File: src/rtl/vend_pkg.sv
// Shared types and constants for the vending controller.
// Holds the controller state encoding and the coin-code values.
// No logic lives here.
package vend_pkg;

   typedef enum logic [1:0] {
      IDLE    = 2'd0,
      COLLECT = 2'd1,
      VEND    = 2'd2,
      CHANGE  = 2'd3
   } state_t;

   localparam logic [1:0] COIN_A   = 2'd0;
   localparam logic [1:0] COIN_B   = 2'd1;
   localparam logic [1:0] COIN_C   = 2'd2;
   localparam logic [1:0] COIN_BAD = 2'd3;

endpackage

File: src/rtl/vend_coin_lut.sv
// Coin decoder: maps a coin code to its credit value and a legal flag.
// Purely combinational, zero latency.
// No flow control; the caller decides what to do with an illegal code.
module vend_coin_lut
   import vend_pkg::*;
#(
   parameter int CREDIT_W = 8,
   parameter int VAL0     = 5,
   parameter int VAL1     = 10,
   parameter int VAL2     = 25
) (
   input  logic [1:0]          coin_sel,
   output logic [CREDIT_W-1:0] coin_val,
   output logic                coin_legal
);

   // decode the coin code; the unused code reports value 0 and illegal
   always_comb begin
      coin_val   = '0;
      coin_legal = 1'b0;
      case (coin_sel)
         COIN_A: begin
            coin_val   = CREDIT_W'(VAL0);
            coin_legal = 1'b1;
         end
         COIN_B: begin
            coin_val   = CREDIT_W'(VAL1);
            coin_legal = 1'b1;
         end
         COIN_C: begin
            coin_val   = CREDIT_W'(VAL2);
            coin_legal = 1'b1;
         end
         default: begin
            coin_val   = '0;
            coin_legal = 1'b0;
         end
      endcase
   end

endmodule

File: src/rtl/vend_ctrl.sv
// Vending controller: accumulates coin credit, releases a product, returns change/refunds.
// All outputs registered; a coin's effect is visible one cycle after the accepting edge.
// Change is held on change_valid/change_amt until change_ready; coins arriving meanwhile are rejected.
module vend_ctrl
   import vend_pkg::*;
#(
   parameter int CREDIT_W = 8,
   parameter int PRICE    = 15,
   parameter int VAL0     = 5,
   parameter int VAL1     = 10,
   parameter int VAL2     = 25
) (
   input  logic                clk,
   input  logic                rst,
   input  logic                coin_valid,
   input  logic [1:0]          coin_sel,
   input  logic                cancel,
   input  logic                change_ready,
   output logic                dispense_prod,
   output logic                coin_reject,
   output logic                change_valid,
   output logic [CREDIT_W-1:0] change_amt,
   output logic [CREDIT_W-1:0] credit
);

   localparam logic [CREDIT_W-1:0] PRICE_C    = CREDIT_W'(PRICE);
   localparam logic [CREDIT_W:0]   MAX_CREDIT = {1'b0, {CREDIT_W{1'b1}}};

   state_t              state;
   state_t              state_n;
   logic [CREDIT_W-1:0] coin_val;
   logic                coin_legal;
   logic [CREDIT_W:0]   credit_sum;
   logic                coin_ok;
   logic                cancel_now;
   logic [CREDIT_W-1:0] credit_n;
   logic [CREDIT_W-1:0] change_amt_n;
   logic                reject_n;
   logic                dispense_n;
   logic                change_valid_n;

   vend_coin_lut #(
      .CREDIT_W (CREDIT_W),
      .VAL0     (VAL0),
      .VAL1     (VAL1),
      .VAL2     (VAL2)
   ) u_coin_lut (
      .coin_sel   (coin_sel),
      .coin_val   (coin_val),
      .coin_legal (coin_legal)
   );

   // one extra bit so an overflowing sum is detectable rather than wrapping
   assign credit_sum = {1'b0, credit} + {1'b0, coin_val};
   assign coin_ok    = coin_valid && coin_legal && (credit_sum <= MAX_CREDIT);
   // a refund only makes sense while some credit is held and nothing is in flight
   assign cancel_now = cancel && (state == COLLECT);

   // state and all outputs are registered together so outputs never glitch
   always_ff @(posedge clk or posedge rst) begin
      if (rst) begin
         state         <= IDLE;
         credit        <= '0;
         change_amt    <= '0;
         dispense_prod <= 1'b0;
         coin_reject   <= 1'b0;
         change_valid  <= 1'b0;
      end else begin
         state         <= state_n;
         credit        <= credit_n;
         change_amt    <= change_amt_n;
         dispense_prod <= dispense_n;
         coin_reject   <= reject_n;
         change_valid  <= change_valid_n;
      end
   end

   // next-state selection: cancel beats a coin, vend lasts exactly one cycle
   always_comb begin
      state_n = state;
      case (state)
         IDLE, COLLECT: begin
            if (cancel_now) begin
               state_n = CHANGE;
            end else if (coin_ok) begin
               if (credit_sum[CREDIT_W-1:0] >= PRICE_C)
                  state_n = VEND;
               else if (credit_sum[CREDIT_W-1:0] == '0)
                  state_n = IDLE;
               else
                  state_n = COLLECT;
            end
         end
         VEND: begin
            state_n = (credit == PRICE_C) ? IDLE : CHANGE;
         end
         CHANGE: begin
            if (change_ready)
               state_n = IDLE;
         end
         default: state_n = IDLE;
      endcase
   end

   // next values of the registered outputs, derived from current state and next state
   always_comb begin
      credit_n     = credit;
      change_amt_n = change_amt;
      reject_n     = 1'b0;
      case (state)
         IDLE, COLLECT: begin
            if (cancel_now) begin
               change_amt_n = credit;
               reject_n     = coin_valid;
            end else if (coin_valid) begin
               if (coin_ok)
                  credit_n = credit_sum[CREDIT_W-1:0];
               else
                  reject_n = 1'b1;
            end
         end
         VEND: begin
            // remainder becomes both the kept credit and the change to pay out
            credit_n     = credit - PRICE_C;
            change_amt_n = credit - PRICE_C;
            reject_n     = coin_valid;
         end
         CHANGE: begin
            reject_n = coin_valid;
            if (change_ready) begin
               credit_n     = '0;
               change_amt_n = '0;
            end
         end
         default: begin
            credit_n     = '0;
            change_amt_n = '0;
         end
      endcase
      dispense_n     = (state_n == VEND);
      change_valid_n = (state_n == CHANGE);
   end

endmodule

File: config.mk
export PLATFORM = ihp-sg13g2
export DESIGN_NAME = vend_ctrl
export DESIGN_NICKNAME = d
export VERILOG_FILES = /design/src/rtl/vend_pkg.sv /design/src/rtl/vend_coin_lut.sv /design/src/rtl/vend_ctrl.sv
export SDC_FILE = /design/constraint.sdc
export NUM_CORES = 1
export LEC_CHECK = 0
export BUFFER_PORTS_ARGS = -buffer_cell sg13g2_buf_2
export CAP_MARGIN = 20
export CORE_UTILIZATION = 55
export DETAILED_ROUTE_END_ITERATION = 6
export PLACE_DENSITY = 0.75
export SLEW_MARGIN = 25
export SYNTH_ARGS = -nofsm -noshare
export SYNTH_HDL_FRONTEND = slang
export SYNTH_SLANG_ARGS = --single-unit
File: constraint.sdc
create_clock -name clk -period 1.7 [get_ports clk]
set_input_delay 0.34 -clock clk [delete_from_list [all_inputs] [get_ports clk]]
set_output_delay 0.34 -clock clk [all_outputs]
set_load 0.03 [all_outputs]
# Word level (Yosys, flattened, before mapping)
# Cells that the tools add are included.
[word_totals]
register_bits = 21
in_bits = 7
[classes]
muxes = 20
add_sub_neg = 2
reduce_logical = 11
n_eq_ne = 13
n_lt_le_gt_ge = 2
[op_table]
columns = ["cell", "n"]
rows = [
  ["$pmux 8 s3", 2],
  ["$mux 8", 5],
  ["$pmux 5 s3", 1],
  ["$eq 2x2->1 const B", 5],
  ["$mux 2", 5],
  ["$ne 2x2->1 const B", 5],
  ["$add 8x8->9", 1],
  ["$le 9x8->1 const B", 1],
  ["$eq 8x4->1 const B", 1],
  ["$ge 8x4->1 const B", 1],
  ["$logic_not 8->1", 1],
  ["$sub 8x4->8 const B", 1],
  ["$pmux 2 s3", 1],
  ["$mux 1", 5],
  ["$eq 2x1->1 const B", 2],
  ["$logic_not 2->1", 2],
  ["$reduce_and 4->1", 1],
  ["$reduce_or 2->1", 2],
  ["$logic_and 1x1->1", 3],
  ["$reduce_or 3->1", 1],
  ["$pmux 1 s2", 1],
  ["$reduce_and 2->1", 1],
]

# Longest topological paths before layout
# Gate-level depths: netlist of the first run.
[logic_depth]
ltp_word = 10
ltp_mapped = 8

# By module
# A second synthesis of the first run with hierarchy kept.
[hier_totals]
hier_cells = 255
area_unflattened_um2 = 3258.4
[modules_own_cells]
columns = ["mod", "area_each_um2", "cells_per_inst", "instances", "seq_area_each_um2"]
rows = [
  ["vend_ctrl", 3176.7, 245, 1, 1028.8],
  ["vend_coin_lut", 81.6, 10, 1, 0.0],
]

# Least setup slack after synthesis of the first run
# No wires, ideal clock.
[synth_path]
path_kind = "flip-flop to flip-flop"
start = "register credit[2]"
end = "register credit[4]"
stages_incl_launch_ff = 8
arrival_time_ps = 1214
required_ps = 1572
slack_ps = 357
setup_ps = 128
n_path_buf = 1
path_cell_list = "dfrbpq_1 buf_8 and3_2 o21ai_1 and4_1 a221oi_1 nor2_2 a22oi_1"
[synth_via]
elab_chain_cells = 5
word_cells_on_any_way = 10
[synth_lines]
columns = ["item", "line", "source"]
rows = [
  ["start: declaration", "vend_ctrl.sv:23", "output logic [CREDIT_W-1:0] credit"],
  ["start signal: assignment", "vend_ctrl.sv:70", "credit <= credit_n;"],
  ["$add 8x8->9", "vend_ctrl.sv:54", "assign credit_sum = {1'b0, credit} + {1'b0, coin_val};"],
  ["$le 9x8->1 or $mux 8 (tied branches)", "vend_ctrl.sv:55, vend_ctrl.sv:116", ""],
  ["$logic_and 1x1->1 or $mux 8 (tied branches)", "vend_ctrl.sv:55, vend_ctrl.sv:115", ""],
  ["$ne 2x2->1 (no source line) or $mux 8 (tied branches)", "n/a", ""],
  ["$reduce_and 4->1 (no source line) or $pmux 8 s3 (tied branches)", "n/a", ""],
]
# Parallel ways exist; a longest one is shown, timed or not. The select of a mux whose other input is x is not followed.
# A chain may end at the register's enable or synchronous reset.

# Final worst setup path of the first run
[layout_path]
start = "register credit[3]"
end = "register credit[4]"
# The elaborated chain is that of the path after synthesis.

==> results of run 1 <==
-- cells in the final DEF, fill, tap and decap left out, types with 3 or more instances in the layout --
cell type and n:
nand2b_1 4, nand2_1 21, a21o_1 6, nor4_1 3, a22oi_1 15, a21oi_1 19, nor2b_1 7, nor2_1 22
nor3_1 7, nand3_1 7, a221oi_1 5, buf_4 5, and2_1 8, o21ai_1 23, dfrbpq_1 21, buf_2 25
buf_1 22, or2_1 5, inv_1 17
-- stage by stage --
stage / setup WS, ns / instance area, sq um / total power [mW]
after floorplan: 0.357 / 2720 / 2.14
after global placement: 0.192 / 2990 / 2.49
after detailed placement: 0.138 / 2990 / 2.54
after CTS: 0.298 / 3080 / 2.77
after global routing: 0.165 / 3080 / 2.98
final: 0.259 / 3080 / 2.78
-- cell families after synthesis --
| kind of cell | Yosys count | synth area share, % |
|---|---|---|
| AND/OR/NAND/NOR | 92 | 29.0 |
| flip-flops | 21 | 37.8 |
| buffers and inverters | 26 | 7.26 |
| AO/OA/AOI/OAI | 69 | 26.0 |
-- sequential cells by signal, indices dropped and copies added, names as in the netlist --
signal and cells:
coin_reject 1, state 2, dispense_prod 1, change_valid 1, credit 8, change_amt 8
-- final cells by class --
| class | count | area, sq um | share of cell area (%) |
|---|---|---|---|
| inverters | 14 | 76.2 | 2.48 |
| repair buffers | 47 | 386 | 12.6 |
| clock buffers | 5 | 72.6 | 2.36 |
| multi-input cells | 161 | 1500 | 48.6 |
| clock inverters | 3 | 16.3 | 0.531 |
| flip-flops and latches | 21 | 1030 | 33.4 |
-- critical path, stage by stage, from the launching register on --
cell	delay [ns]
dfrbpq_1	0.25
a21o_1	0.15
a221oi_1	0.27
nand2b_1	0.13
a221oi_1	0.07
buf_1	0.15
nor2_2	0.17
a22oi_1	0.11
-- power groups by stage --
stage	Clock, mW	Combinational (mW)	Sequential (mW)
finish	0.225	1.44	1.12
global route	0.251	1.58	1.15
CTS	0.231	1.42	1.12
detailed placement	0	1.41	1.13
global placement	0	1.38	1.12
floorplan	0	0.866	1.27
-- path summary, 6_finish.rpt --
check                              start            end  slack [ns]  cells past startpoint
max                            credit[3]      credit[4]        0.26                      7
min                        change_amt[0]  change_amt[0]        0.28                      2
max reg2reg                    credit[3]      credit[4]        0.26                      7
min reg2reg                change_amt[0]  change_amt[0]        0.28                      2
max in group asynchronous            rst  change_amt[3]        0.93                      3
min in group asynchronous            rst   change_valid        0.49                      2
-- layer usage --
layer | track usage [%] | up-vias | wire [um]
Metal1 | - | 832 | -
Metal2 | 21.3 | 770 | 2940
Metal3 | 11.9 | 90 | 2620
Metal4 | 0.354 | 2 | 452
Metal5 | 0 | - | 5
==> results.toml, run 1 <==
[pwr]
vdd_drop_max_uv = 13900
p_leak_nw = 116
p_sw_mw = 1.17
p_per_area_nw_per_um2 = 905
pwr-share-comb_pct = 51.6
switching_share_pct = 42.2
pwr-share-seq_pct = 40.3
intPower_mw = 1.61
clkPwrFrac_pct = 8.1

[placement]
place_congestion = 0.471
dp.cells = 243
place.port_buffers = 25
dp_hpwl_um = 4810

[floorplan]
die_x_um = 105
rows = 18
start_util_pct = 57.1
fp.dieArea_sq_um = 11100
n_tap_cell = 0
coreArea_sq_um = 4770
die_y_um = 105
num_io_pins = 26

[finish]
diodes = 0
drive_above_1_share_pct = 13.1
fillCellCount = 282
instances_no_fill = 251
layout.nets = 257
areaGrowthSynthToFinish_pct = 13.0
final_core_util_pct = 64.5

[synth]
synth_top_area_cell = "dfrbpq_1"
yosysSeqAreaShare_pct = 37.8
synth_most_common_cell = "o21ai_1"
synth_cell_types = 26
yosys_register_bits = 21
yosysWarnings = 1
syn_inst = 208
synth_flop_cell = "dfrbpq_1"
synth_area_sq_um = 2720
synth_top_area_share_pct = 37.8
synthTopCellsByCount = "o21ai_1 (23), nor2_1 (22), dfrbpq_1 (21), nand2_1 (21), a21oi_1 (19)"
synth.net_count = 215
syn_avg_cell_area_sq_um = 13.1
synth_area_leaders = "dfrbpq_1 (38%), o21ai_1 (7.7%), a21oi_1 (6.3%)"

[route]
routedWlPerCell_um = 24.0
dr.pass1.iters = 4
ant_nets = 0
via_per_inst = 6.75
wl_um = 6020
drt_iter0_markers = 129
route.detailed.drc = 0
dr_total_vias = 1694

[outcome]
status = "complete, no violations"

[grt]
grt_first_pass_wirelength_um = 10100
grt_max_degree = 9
antenna_found_initial = 0
overflow = 0
grt_pass1_vias = 1646
track_usage_pct = 8.09

[critical_path]
arrival_ns = 1.50
endpoint_kind = "flip-flop"
path_max_fanout = 8
path_class = "flip-flop to flip-flop"
startpoint_type = "flip-flop"
required_ns = 1.76

[timing]
final-max-slew-violation-count = 0
fin_setup_tns_ns = 0
rsz0062_at_grt = "no"
clock.fmax_mhz = 694
finClkSkew_ns = 0.00612
fin_crit_ns = 1.44
worst_slew_pin_slew_ns = 0.306
setup_viol = 0
fin_crit_sh_pct = 84.8
hold_ws_ns = 0.282
drv_fanout = 0
finalHoldViolCount = 0
slew_headroom_pct = 87.8

[cts]
cts_max_level = 2
hold_buffers = 0
cts_buffer_depth = 2
clock_latency_ns = 0.19
numCtsBuffers = 5
cts.clk_slew.worst_paths_ns = 0.05
cts_resized = 0
clock-sinks = 21
cts_setup_buffers = 0
clockRootBuffer = "buf_4"
cts_tree = "built"

[worst_hold_path]
hp-class = "flip-flop to flip-flop"

[run]
cap_viol_max_count = 0
Note: power is estimated with default switching activity, not from simulation.
==> run 2, diff against run 1 <==
==> constraint.sdc (replaced) <==
create_clock -name clk -period 1.5 [get_ports clk]
set_input_delay 0.3 -clock clk [delete_from_list [all_inputs] [get_ports clk]]
set_output_delay 0.3 -clock clk [all_outputs]
set_load 0.03 [all_outputs]
==> run 2 against run 1 <==
Sequential power rose by 13%. Count of clock-buffer cells in the layout unchanged. Flip-flop and latch count did not move. Worst setup slack lost 0.16 ns. Register-to-register slack lost 0.16 ns. Maximum frequency up 2.9%. Via count decreased by 1.0%. First-iteration DRC count rose by 32%. Combinational power is 13% higher. Global-route usage about the same.
==> results.toml, run 2 (synthesis results as in run 1) <==
[timing]
worst_slew_pin_slew_ns = 0.290
finalHoldViolCount = 0
fin_crit_sh_pct = 93.4
fin_setup_tns_ns = 0
slew_headroom_pct = 88.4
clock.fmax_mhz = 714
finClkSkew_ns = 0.00791
final-max-slew-violation-count = 0
rsz0062_at_grt = "no"
setup_viol = 0
drv_fanout = 0
fin_crit_ns = 1.40

[floorplan]
num_io_pins = 26
coreArea_sq_um = 4770
rows = 18
n_tap_cell = 0
die_x_um = 105
start_util_pct = 57.1
die_y_um = 105
fp.dieArea_sq_um = 11100

[worst_hold_path]
hp-class = "input port to flip-flop"
hold_depth = 2
hold_path_end = "coin_reject"
min_from = "coin_valid"

[placement]
dp_hpwl_um = 4780
place_congestion = 0.488
place.port_buffers = 25
dpl_cell_area_sq_um = 3010

[grt]
antenna_found_initial = 0
grt_first_pass_wirelength_um = 10100
track_usage_pct = 8.06
grt_max_degree = 9
grt_pass1_vias = 1703
overflow = 0

[critical_path]
required_ns = 1.56
path_max_fanout = 8
max_stage_delay_ns = 0.25
cp_slowest_cell = "a221oi_1"
path_class = "flip-flop to flip-flop"
r2r_cells = 7
endpoint_kind = "flip-flop"
startpoint_type = "flip-flop"
r2r_slack_ns = 0.1
cp_cell_sequence = "a21o_1 > a221oi_1 > nand2b_1 > a221oi_1 > buf_1 > nor2_2 > a22oi_1"
rr_endpoint = "credit[2]"
arrival_ns = 1.46
r2r-start = "credit[0]"
crit_top_cell = "a221oi_1"

[route]
ant_nets = 0
routedWlPerCell_um = 23.6
drt_iter0_markers = 170
dr_total_vias = 1677
wl_um = 6000
via_per_inst = 6.60
route.detailed.drc = 0
dr.pass1.iters = 4

[cts]
cts_max_level = 2
cts_setup_buffers = 0
numCtsBuffers = 5
cts_buffer_depth = 2
clock-sinks = 21
hold_buffers = 0
cts.clk_slew.worst_paths_ns = 0.05
clock_latency_ns = 0.19
cts_tree = "built"
clockRootBuffer = "buf_4"

[pwr]
p_leak_nw = 120
vdd_drop_max_uv = 4780
p_per_area_nw_per_um2 = 1010

[finish]
fin_area_sq_um = 3110
final_cell_mix = "buf_2 (27), o21ai_1 (23), buf_1 (23), nor2_1 (22)"
areaGrowthSynthToFinish_pct = 14.2
layout_commonest_cell = "buf_2"
top_regs = "change_amt x8, credit x8, state x2"
drive_above_1_share_pct = 14.2
layout.nets = 260
diodes = 0

[run]
cap_viol_max_count = 0

[outcome]
status = "complete, no violations"
## run 2: cell count changes in the layout (fill, tap and decap cells not counted), sizes merged
cell / previous run / this run
buf: 52 / 55
## run 2: layout make-up
cell class	instances	area, sq um
clock buffer	5	72.6
clock inverter	3	16.3
fill	251	1660
inverter	14	76.2
multi-input combinational	161	1500
sequential	21	1030
timing repair buffer	50	412
## run 2: worst max-delay path by stage
stage / slack (ns) / start / end
finish: 0.1 / credit[0] / credit[2]
global route: 0.01 / credit[0] / credit[4]
CTS: 0.15 / credit[0] / credit[2]
detailed placement: 0.02 / coin_sel[0] / credit[4]
global placement: 0.06 / coin_sel[0] / state[0]
floorplan: 0.16 / credit[2] / credit[4]
## run 2: critical path, delay by kind of cell, from the launching register on
family	cells	cell delay, ns
compound gates	4	0.57
buf+inv	1	0.14
flops	1	0.24
simple gates	2	0.31
## run 2: metrics by stage
stage / worst slack, ns / cells / util, % / power [mW] / hold WS [ns]
3_5_place_dp: 0.0203 / 246 / 63.2 / 2.88 / 0.275
3_3_place_gp: 0.0646 / 246 / 63.2 / 2.84 / 0.271
5_1_grt: 0.0139 / 254 / 65.2 / 3.38 / 0.275
4_1_cts: 0.146 / 254 / 65.1 / 3.14 / 0.277
2_1_floorplan: 0.157 / 208 / - / 2.42 / 0.352
6_report: 0.0996 / 254 / 65.2 / 3.15 / 0.282
## run 2: report_power, final
| part | internal [mW] | switching (mW) |
|---|---|---|
| combinational | 0.577 | 1.05 |
| clock | 0.129 | 0.126 |
| sequential | 1.13 | 0.145 |
| total | 1.83 | 1.32 |
## run 2: routing by layer
layer | GRT usage (%) | wire length (um)
Metal4 | 0.620 | 464
Metal2 | 19.8 | 2840
Metal3 | 12.8 | 2650
Metal5 | 0 | 47
## run 2: timing repair
action / 4_1_cts / 5_1_grt
gates resized for setup: 0 / 1
hold endpoints to repair: 0 / 0
endpoints found under the setup margin: 0 / 2
==> run 3, diff against run 2 <==
--- a/config.mk
+++ b/config.mk
@@ -7,9 +7,10 @@
 export LEC_CHECK = 0
 export BUFFER_PORTS_ARGS = -buffer_cell sg13g2_buf_2
 export CAP_MARGIN = 20
-export CORE_UTILIZATION = 55
+export CORE_MARGIN = 20
+export CORE_UTILIZATION = 57
 export DETAILED_ROUTE_END_ITERATION = 6
-export PLACE_DENSITY = 0.75
+export PLACE_DENSITY = 0.78
 export SLEW_MARGIN = 25
 export SYNTH_ARGS = -nofsm -noshare
 export SYNTH_HDL_FRONTEND = slang
==> run 3 against run 2 <==
Clock power is 24% lower. Maximum frequency is 4.1% higher. Worst hold slack worse by 0.022 ns. Worst setup slack better by 0.055 ns. Sequential power hardly changed. Non-clock buffer count is 1 lower. Core utilization is 4.3 points higher. Cell area is 1.3% lower. Die area is 7.2% higher. Combinational power hardly changed. Global-route usage is 0.86 points lower. Largest cell class unchanged.
==> results.toml, run 3 (synthesis results as in run 1) <==
[route]
dr.pass1.iters = 4
drt_iter0_markers = 146
dr_total_vias = 1688
ant_nets = 0
via_per_inst = 6.67
routedWlPerCell_um = 23.8
wl_um = 6030
route.detailed.drc = 0

[timing]
worst_slew_pin_slew_ns = 0.277
fin_crit_sh_pct = 89.7
finalHoldViolCount = 0
final-max-slew-violation-count = 0
slew_headroom_pct = 88.9
finClkSkew_ns = 0.00703
rsz0062_at_grt = "no"
setup_viol = 0
drv_fanout = 0
clock.fmax_mhz = 743
fin_crit_ns = 1.35
fin_setup_tns_ns = 0

[cts]
cts_resized = 0
clock_latency_ns = 0.20
cts.clk_slew.worst_paths_ns = 0.07
clockRootBuffer = "buf_2"
cts_buffer_depth = 2
clock-sinks = 21
cts_tree = "built"
hold_buffers = 0
cts_max_level = 2
numCtsBuffers = 5

[grt]
track_usage_pct = 7.20
busiest_layer = "Metal2"
grt_util_metal2_pct = 19.1
grt_max_degree = 9
use_metal4_pct = 0.440
antenna_found_initial = 0
grt_use_metal3_pct = 10.4
overflow = 0
grt_first_pass_wirelength_um = 9890
grt_pass1_vias = 1603

[critical_path]
path_class = "flip-flop to flip-flop"
max_stage_delay_ns = 0.28
arrival_ns = 1.42
required_ns = 1.57
crit_start = "credit[2]"
endpoint_kind = "flip-flop"
r2r-start = "credit[2]"
crit_buf_inv = 1
rr_endpoint = "credit[5]"
startpoint_type = "flip-flop"
r2r_cells = 7
path_max_fanout = 8
r2r_slack_ns = 0.15
worst_path_dominant_cell_family = "compound AO/OA/AOI/OAI gates"
cp_cell_sequence = "nor2b_1 > a221oi_1 > o21ai_1 > buf_1 > a21oi_1 > or2_1 > a22oi_1"
cp.depth = 7
endpoint = "credit[5]"
cp_slowest_cell = "dfrbpq_1"

[finish]
diodes = 0
layout.nets = 259
fin_area_sq_um = 3070
drive_above_1_share_pct = 13.8
areaGrowthSynthToFinish_pct = 12.7
final_cell_mix = "buf_2 (32), o21ai_1 (23), nor2_1 (22), buf_1 (22)"
top_regs = "change_amt x8, credit x8, state x2"
layout_commonest_cell = "buf_2"

[pwr]
switching_share_pct = 42.7
p_sw_mw = 1.32
intPower_mw = 1.77
vdd_drop_max_uv = 11500
p_leak_nw = 96.7
pwr-share-seq_pct = 40.8
clkPwrFrac_pct = 6.3
p_per_area_nw_per_um2 = 1010
pwr-share-comb_pct = 52.9

[worst_hold_path]
hp-class = "input port to flip-flop"
hold_depth = 2

[floorplan]
num_io_pins = 26
die_y_um = 109
start_util_pct = 61.7
die_x_um = 109
coreArea_sq_um = 4410
rows = 17
fp.dieArea_sq_um = 11900
n_tap_cell = 0

[placement]
dp_hpwl_um = 4870
place_congestion = 0.513
dpl_cell_area_sq_um = 3000
place.port_buffers = 25

[outcome]
status = "complete, no violations"

[run]
cap_viol_max_count = 0
## run 3: cell count changes in the layout (fill, tap and decap cells not counted)
cell,delta
buf_2,+5
buf_4,-5
buf_1,-1
nor3_2,-1
nor3_1,+1
## run 3: routing by layer
layer / routed length, um / share of wire [%] / up-vias
Metal1: - / - / 834
Metal2: 2990 / 50 / 757
Metal3: 2560 / 42 / 95
Metal4: 468 / 7.8 / 2
Metal5: 9 / 0.15 / -
## run 3: worst min path at each step
stage,start,to,slack (ns)
finish,coin_valid,coin_reject,0.26
global route,coin_valid,coin_reject,0.24
CTS,coin_valid,coin_reject,0.26
detailed placement,change_amt[3],change_amt[3],0.27
global placement,change_amt[6],change_amt[6],0.27
floorplan,change_amt[5],change_amt[5],0.35
## run 3: power by group through the flow
| stage | clock, mW | combinational, mW | sequential [mW] |
|---|---|---|---|
| 2_1_floorplan | 0 | 0.981 | 1.44 |
| 3_3_place_gp | 0 | 1.57 | 1.27 |
| 3_5_place_dp | 0 | 1.60 | 1.27 |
| 4_1_cts | 0.199 | 1.61 | 1.26 |
| 5_1_grt | 0.222 | 1.79 | 1.29 |
| 6_report | 0.194 | 1.63 | 1.26 |
## run 3: final cells by class
type                            instances  area, sq um
Timing Repair Buffer                   49          405
Multi-Input combinational cell        161         1500
Clock buffer                            5         45.4
Clock inverter                          3         16.3
Inverter                               14         76.2
Sequential cell                        21         1030
Fill cell                             228         1340
## run 3: timing repair
| item | in CTS | in global routing |
|---|---|---|
| hold endpoints to repair | 0 | 0 |
| setup buffers | 0 | 1 |
| setup endpoints to repair | 0 | 7 |
## run 3: stage by stage
| step | utilization (%) | worst slack (ns) | instances | total power, mW | hold slack [ns] |
|---|---|---|---|---|---|
| 6_report | 69.6 | 0.154 | 253 | 3.09 | 0.259 |
| 5_1_grt | 69.6 | 0.0222 | 253 | 3.30 | 0.241 |
| 4_1_cts | 69.4 | 0.0732 | 252 | 3.07 | 0.257 |
| 3_5_place_dp | 68.0 | -0.0215 | 244 | 2.88 | 0.275 |
| 3_3_place_gp | 68.0 | 0.0613 | 244 | 2.83 | 0.270 |
| 2_1_floorplan | - | 0.157 | 208 | 2.42 | 0.352 |
